===== src/rtl/rom.sv =====
// Fixed-content ROM: word[i] = (17*i + 3) mod 2^WIDTH; out-of-range addresses read as zero.
// Define ROM_OUT_REG_EN to add a second output register stage (latency 2 instead of 1).
module rom #(
   parameter  int WIDTH     = 8,
   parameter  int DEPTH     = 16,
   localparam int DEPTH_LOG = $clog2(DEPTH)
) (
   input  logic                 clk,
   input  logic                 rst_n,
   input  logic [DEPTH_LOG-1:0] addr_rd,
   output logic [WIDTH-1:0]     data_out
);

   // The table spans the full address space, so addresses at or above DEPTH
   // hit zero entries and need no separate range check.
   localparam int ROM_SIZE = 1 << DEPTH_LOG;

   logic [WIDTH-1:0] rom_mem [ROM_SIZE];
   logic [WIDTH-1:0] rd_next;
   logic [WIDTH-1:0] rd_reg;

   genvar gi;
   generate
      for (gi = 0; gi < ROM_SIZE; gi++) begin : g_word
         if (gi < DEPTH) begin : g_valid
            localparam logic [63:0] WORD_VAL = 64'(17 * gi + 3);
            assign rom_mem[gi] = WORD_VAL[WIDTH-1:0];
         end else begin : g_pad
            assign rom_mem[gi] = '0;
         end
      end
   endgenerate

   always_comb begin
      rd_next = rom_mem[addr_rd];
   end

   always_ff @(posedge clk or negedge rst_n) begin
      if (!rst_n) begin
         rd_reg <= '0;
      end else begin
         rd_reg <= rd_next;
      end
   end

`ifdef ROM_OUT_REG_EN
   logic [WIDTH-1:0] out_reg;

   always_ff @(posedge clk or negedge rst_n) begin
      if (!rst_n) begin
         out_reg <= '0;
      end else begin
         out_reg <= rd_reg;
      end
   end

   assign data_out = out_reg;
`else
   assign data_out = rd_reg;
`endif

endmodule


===== config.mk =====
export PLATFORM = asap7
export DESIGN_NAME = rom
export DESIGN_NICKNAME = d
export VERILOG_FILES = /design/src/rtl/rom.sv
export SDC_FILE = /design/constraint.sdc
export NUM_CORES = 1
export LEC_CHECK = 0
export ABC_AREA = 1
export BUFFER_PORTS_ARGS = -buffer_cell BUFx2_ASAP7_75t_R
export CORE_AREA = 1 1 5.1 5.3
export CORNER = BC
export DETAILED_ROUTE_END_ITERATION = 7
export DIE_AREA = 0 0 6.1 6.3
export PLACE_DENSITY = 0.68
export SLEW_MARGIN = 20
export SYNTH_ARGS = -nofsm -noshare
export SYNTH_HDL_FRONTEND = slang
export SYNTH_SLANG_ARGS = --single-unit
export TNS_END_PERCENT = 5

===== constraint.sdc =====
# times in ps, capacitances in fF
create_clock -name clk -period 90 [get_ports clk]
set_input_delay 0 -clock clk [delete_from_list [all_inputs] [get_ports clk]]
set_output_delay 0 -clock clk [all_outputs]
set_load 5 [all_outputs]

==> results of run 1 <==
## Yosys cell counts
cell type,instances,area [µm²]
BUFx3,1,0.0875
BUFx6f,2,0.292
TIEHIx1,1,0.0437
NAND2x1,2,0.175
INVx2,1,0.0583
NOR2x1,1,0.0875
OA21x2,2,0.204
XNOR2x1,1,0.175
DFFASRHQNx1,8,3.03
AOI21x1,4,0.467
XOR2x2,2,0.321
INVx1,10,0.437
AND2x2,1,0.0875
OAI21x1,1,0.117
## layer usage
| metal | vias to the layer above | part of all wire (%) | routed length [µm] | global-route usage, % |
|---|---|---|---|---|
| M5 | 0 | 6.9 | 5 | 2.94 |
| M7 | - | 0 | 0 | 0 |
| M4 | 10 | 13 | 9 | 1.38 |
| M1 | 150 | - | - | - |
| M6 | 0 | 0 | 0 | 0 |
| M2 | 179 | 24 | 17 | 3.75 |
| M3 | 16 | 54 | 39 | 5.45 |
## logic make-up (layout without fill, tap and decap cells)
kind of cell    count (synthesis)  after routing  synth area share, %
flops                           8              8                 54.3
xor+xnor                        3              3                 8.88
other cells                     1              8                0.783
compound gates                  7              7                 14.1
simple gates                    4              4                 6.27
buf+inv                        14             35                 15.7
## cell type report
type                       count  area, µm²
fill                          93       8.15
sequential                     8       3.03
timing repair buffer          21       1.65
multi-input combinational     14       1.63
tap                           30      0.875
inverter                      11      0.496
tie                            8      0.350
clock buffer                   3      0.219
## per-stage QoR
step	setup TNS, ps	hold WS (ps)	utilization [%]	power [µW]	worst slack, ps
2_1_floorplan	0	-16.9	-	187	25.6
3_3_place_gp	0	5.19	44.7	204	16.3
3_5_place_dp	0	5.04	44.7	205	16.2
4_1_cts	-1.32	1.58	50.3	302	-0.895
5_1_grt	-20.3	1.93	50.3	310	-3.15
6_report	-0.138	1.82	50.3	300	-0.138
## final timing paths
| path | from | end | slack (ps) | depth (start not counted) |
|---|---|---|---|---|
| setup / recovery | data_out[2]$_DFF_PN0_ | data_out[2] | -0.1 | 2 |
| min in group asynchronous | rst_n | data_out[3]$_DFF_PN0_ | 3 | 4 |
| max in group asynchronous | rst_n | data_out[1]$_DFF_PN0_ | 74 | 4 |
| hold / removal | addr_rd[0] | data_out[1]$_DFF_PN0_ | 2 | 3 |
## power groups by stage
stage	Sequential [µW]	Combinational, µW	Clock, µW
2_1_floorplan	127	59.9	0
3_3_place_gp	127	77.2	0
3_5_place_dp	127	77.8	0
4_1_cts	125	90.1	87.3
5_1_grt	125	92.9	92.2
6_report	125	89.4	85.9
## what timing repair did
item,CTS,global route
endpoints found under the setup margin,8,8
hold endpoints to repair,14,0
gates resized for setup,8,0
hold buffers,8,0
==> results.yml, run 1 <==
setup_path:
  largest_stage_delay_worst_path_ps: 39
  crit_required_ps: 90
  critical-path-slowest-cell: "DFFASRHQNx1"
  worstSetupStartpointType: "flop"
  crit_chain: "INVx1 > BUFx3"
  cp_top_family: "flip-flops"
  critical_path_class: "flop to output pin"
  critical_path.endpoint_type: "output pin"
  cp.arrival_ps: 90
  critical_path_peak_fanout: 1
  cp_num_buf_inv: 2
route:
  via_count: 355
  detail_route.iter0.violations: 0
  route.detailed.vias_per_inst: 3.74
  detail_route.wirelength_um: 72
  postRouteAntennaNets: 0
  post-route-drc-count: 0
  average_routed_wire_per_standard_cell_um: 0.758
  drt_pre_antenna_iters: 1
timing:
  achievable-frequency_ghz: 11.1
  minimum_period_implied_by_the_final_worst_setup_slack_ps: 90.1
  slew_headroom_pct: 91.6
  setup_slack_ps: -0.138
  final_hold_viol_count: 0
  timing_worst_slew_pin_value_ps: 26.7
  rsz0062_at_grt: "true"
  timing_max_transition_violations_final: 0
  setup_violations_final: 1
  layout_worst_path_cycle_share_pct: 100
clock_network:
  numCtsBuffers: 3
  clkTransAtPathRegs_ps: 11
  clock_tree.buffer_depth: 2
  cts.sinks: 8
  ctsRootBufferMaster: "BUFx2"
  cts_tree: "done"
  cts.htree.levels: 1
  post-cts-setup-buffers: 0
final_layout:
  final_net_count: 73
  most-common-layout-cells: "16 x BUFx2, 10 x INVx1, 8 x DFFASRHQNx1, 8 x TIEHIx1, 8 x BUFx3"
  layout_cell_share_with_drive_strength_beyond_1_pct: 46.2
  layout.cell_area.non_filler_um2: 8.25
  synthToLayoutAreaGrowth_pct: 47.8
  antenna_cell_count: 0
  instances_no_fill: 95
  layout.cells.most_common: "BUFx2"
  largest_register_ff_count: 8
placement:
  place_inst: 84
  postPlaceCellArea_um2: 7.33
  hpwlAfterDp_um: 61.6
  portBuffers: 13
  globalplace.congestion: 0.474
global_route:
  grt_first_pass_wirelength_um: 130
  pin_count_of_the_biggest_net_entering_global_routing: 9
  first_global_vias: 356
  grt-ovfl-total: 0
  grt_use_total_pct: 2.74
outcome:
  failing_checks: "setup timing"
  run_status: "finished, violations left"
yosys:
  synth-seq-area-share_pct: 54.3
  synth_cell_type_count: 14
  synth_cells: 37
  synthesis.area_per_instance_um2: 0.151
  post_synth_instance_area_um2: 5.58
  synthesis.yosys.warnings: 1
  ys_seq_elements: 8
floorplan:
  core.rowCount: 15
  fp.coreArea_um2: 16.4
  initial_utilization_pct: 34.0
  ios: 14
  die_ar_um2: 38.4
  chipWidth_um: 6.10
  die_boundary_height_um: 6.30
worst_hold_path:
  min-delay-path-class: "primary input to flop"
power:
  switchingPower_uw: 95.1
  power.share.clock_pct: 28.6
  power.density_nw_per_um2: 36300
  internal-power_uw: 205
  switching_share_pct: 31.7
  combPwrFrac_pct: 29.8
  power_leakage_uw: 0.00346
  worst_ir_drop_vdd_v: 0.00613
  seqPwrFrac_pct: 41.6
run:
  number_of_max_cap_violations: 0
No activity file was read; power rests on OpenSTA's default activity.
==> inputs of run 2 (changes only) <==
--- a/config.mk
+++ b/config.mk
@@ -7,11 +7,13 @@
 export LEC_CHECK = 0
 export ABC_AREA = 1
 export BUFFER_PORTS_ARGS = -buffer_cell BUFx2_ASAP7_75t_R
-export CORE_AREA = 1 1 5.1 5.3
+export CELL_PAD_IN_SITES_DETAIL_PLACEMENT = 1
+export CELL_PAD_IN_SITES_GLOBAL_PLACEMENT = 2
+export CORE_AREA = 1 1 5.5 5.7
 export CORNER = BC
 export DETAILED_ROUTE_END_ITERATION = 7
-export DIE_AREA = 0 0 6.1 6.3
-export PLACE_DENSITY = 0.68
+export DIE_AREA = 0 0 6.5 6.7
+export PLACE_DENSITY = 0.81
 export SLEW_MARGIN = 20
 export SYNTH_ARGS = -nofsm -noshare
 export SYNTH_HDL_FRONTEND = slang
==> results.yml, run 2 (same netlist as run 1, synthesis figures left out) <==
final_layout:
  layout.cells.most_common: "BUFx2"
  post-route-util_pct: 41.2
  num-fill-cells: 141
  synthToLayoutAreaGrowth_pct: 49.9
  antenna_cell_count: 0
  final_net_count: 73
  most-common-layout-cells: "16 x BUFx2, 10 x INVx1, 8 x DFFASRHQNx1, 8 x TIEHIx1, 8 x BUFx3"
  instances_no_fill: 99
  layout_cell_share_with_drive_strength_beyond_1_pct: 46.2
  largest_register_ff_count: 8
route:
  via_count: 338
  drt_pre_antenna_iters: 2
  route.detailed.vias_per_inst: 3.41
  average_routed_wire_per_standard_cell_um: 0.737
  detail_route.wirelength_um: 73
  post-route-drc-count: 0
  postRouteAntennaNets: 0
  detail_route.iter0.violations: 3
timing:
  rsz0062_at_grt: "true"
  finalSetupTns_ps: 0
  minimum_period_implied_by_the_final_worst_setup_slack_ps: 89.9
  timing_max_transition_violations_final: 0
  timing_worst_slew_pin_value_ps: 26.9
  final_hold_viol_count: 0
  slew_headroom_pct: 91.6
  achievable-frequency_ghz: 11.1
  setup_violations_final: 0
  layout_worst_path_cycle_share_pct: 99.9
clock_network:
  clock_tree.buffer_depth: 2
  post-cts-setup-buffers: 0
  cts.sinks: 8
  numCtsBuffers: 3
  ctsRootBufferMaster: "BUFx2"
  clkTransAtPathRegs_ps: 10
  cts.htree.levels: 1
  cts_tree: "done"
floorplan:
  fp.coreArea_um2: 20.3
  initial_utilization_pct: 27.5
  die_boundary_height_um: 6.70
  die_ar_um2: 43.6
  chipWidth_um: 6.50
  core.rowCount: 17
  ios: 14
setup_path:
  cp-startpoint: "data_out[3]$_DFF_PN0_"
  worstSetupStartpointType: "flop"
  critical_path_class: "flop to output pin"
  critical_path_peak_fanout: 1
  cp.arrival_ps: 90
  critical_path.endpoint_type: "output pin"
  crit_required_ps: 90
global_route:
  grt-ovfl-total: 0
  grt_use_total_pct: 2.70
  pin_count_of_the_biggest_net_entering_global_routing: 9
  first_global_vias: 331
  grt_first_pass_wirelength_um: 136
power:
  worst_ir_drop_vdd_v: 0.00754
  power_leakage_uw: 0.00346
  design_power_total_uw: 298
  power.density_nw_per_um2: 35600
placement:
  globalplace.congestion: 0.457
  hpwlAfterDp_um: 66.4
  portBuffers: 13
  place_inst: 88
worst_hold_path:
  holdCritStartpoint: "addr_rd[0]"
  hold-path-endpoint: "data_out[1]$_DFF_PN0_"
  min-delay-path-class: "primary input to flop"
  whs_path_depth: 3
outcome:
  run_status: "finished, final reports clean"
run:
  number_of_max_cap_violations: 0
-- run 2: cell counts in the layout (fill, tap and decap cells not counted) --
Identical to the previous run, type by type.
-- run 2: how the worst max path moves through the flow --
| stage | endpoint | slack (ps) |
|---|---|---|
| global placement | data_out[3]$_DFF_PN0_ | 16 |
| finish | data_out[3] | 0.1 |
| floorplan | data_out[2]$_DFF_PN0_ | 26 |
| detailed placement | data_out[3]$_DFF_PN0_ | 15 |
| global route | data_out[3] | -5 |
| CTS | data_out[3] | -0.7 |
-- run 2: layout make-up --
type / count / area [µm²] / share of cell area [%]
clock buffer: 3 / 0.219 / 2.61
inverter: 11 / 0.496 / 5.92
multi-input combinational: 14 / 1.63 / 19.5
sequential: 8 / 3.03 / 36.2
tap: 34 / 0.991 / 11.8
tie: 8 / 0.350 / 4.18
timing repair buffer: 21 / 1.65 / 19.7
-- run 2: worst max-delay path: stages (launching register included) --
cell,delay (ps)
DFFASRHQNx1,39
INVx1,8
BUFx3,16
-- run 2: what timing repair did --
item / 4_1_cts / 5_1_grt
endpoints found under the hold margin: 14 / 0
hold buffers: 8 / 0
pin swaps: 0 / 0
setup endpoints to repair: 8 / 8
resized for setup: 8 / 0
-- run 2: per-layer routing --
layer / vias up / global-route usage, % / routed length [µm]
M4: 5 / 0.972 / 6
M2: 166 / 5.89 / 28
M7: - / 0 / 0
M6: 0 / 0 / 0
M3: 18 / 3.88 / 34
M1: 149 / - / -
M5: 0 / 2.97 / 5
-- run 2: per-stage QoR --
stage                     hold WS, ps  area [µm²]  setup WS (ps)
after global routing             2.09        8.37          -4.57
final                            2.06        8.37          0.113
after detailed placement         5.23        7.45           15.1
after global placement           5.30        7.45           15.8
after floorplan                 -16.9        5.89           25.6
after CTS                        1.88        8.37         -0.724
-- run 2: power by group --
| group | internal, µW | switching (µW) | leakage (µW) |
|---|---|---|---|
| clock | 44.4 | 39.1 | 0.000130 |
| sequential | 122 | 3.20 | 0.000951 |
| combinational | 38.8 | 50.6 | 0.00238 |
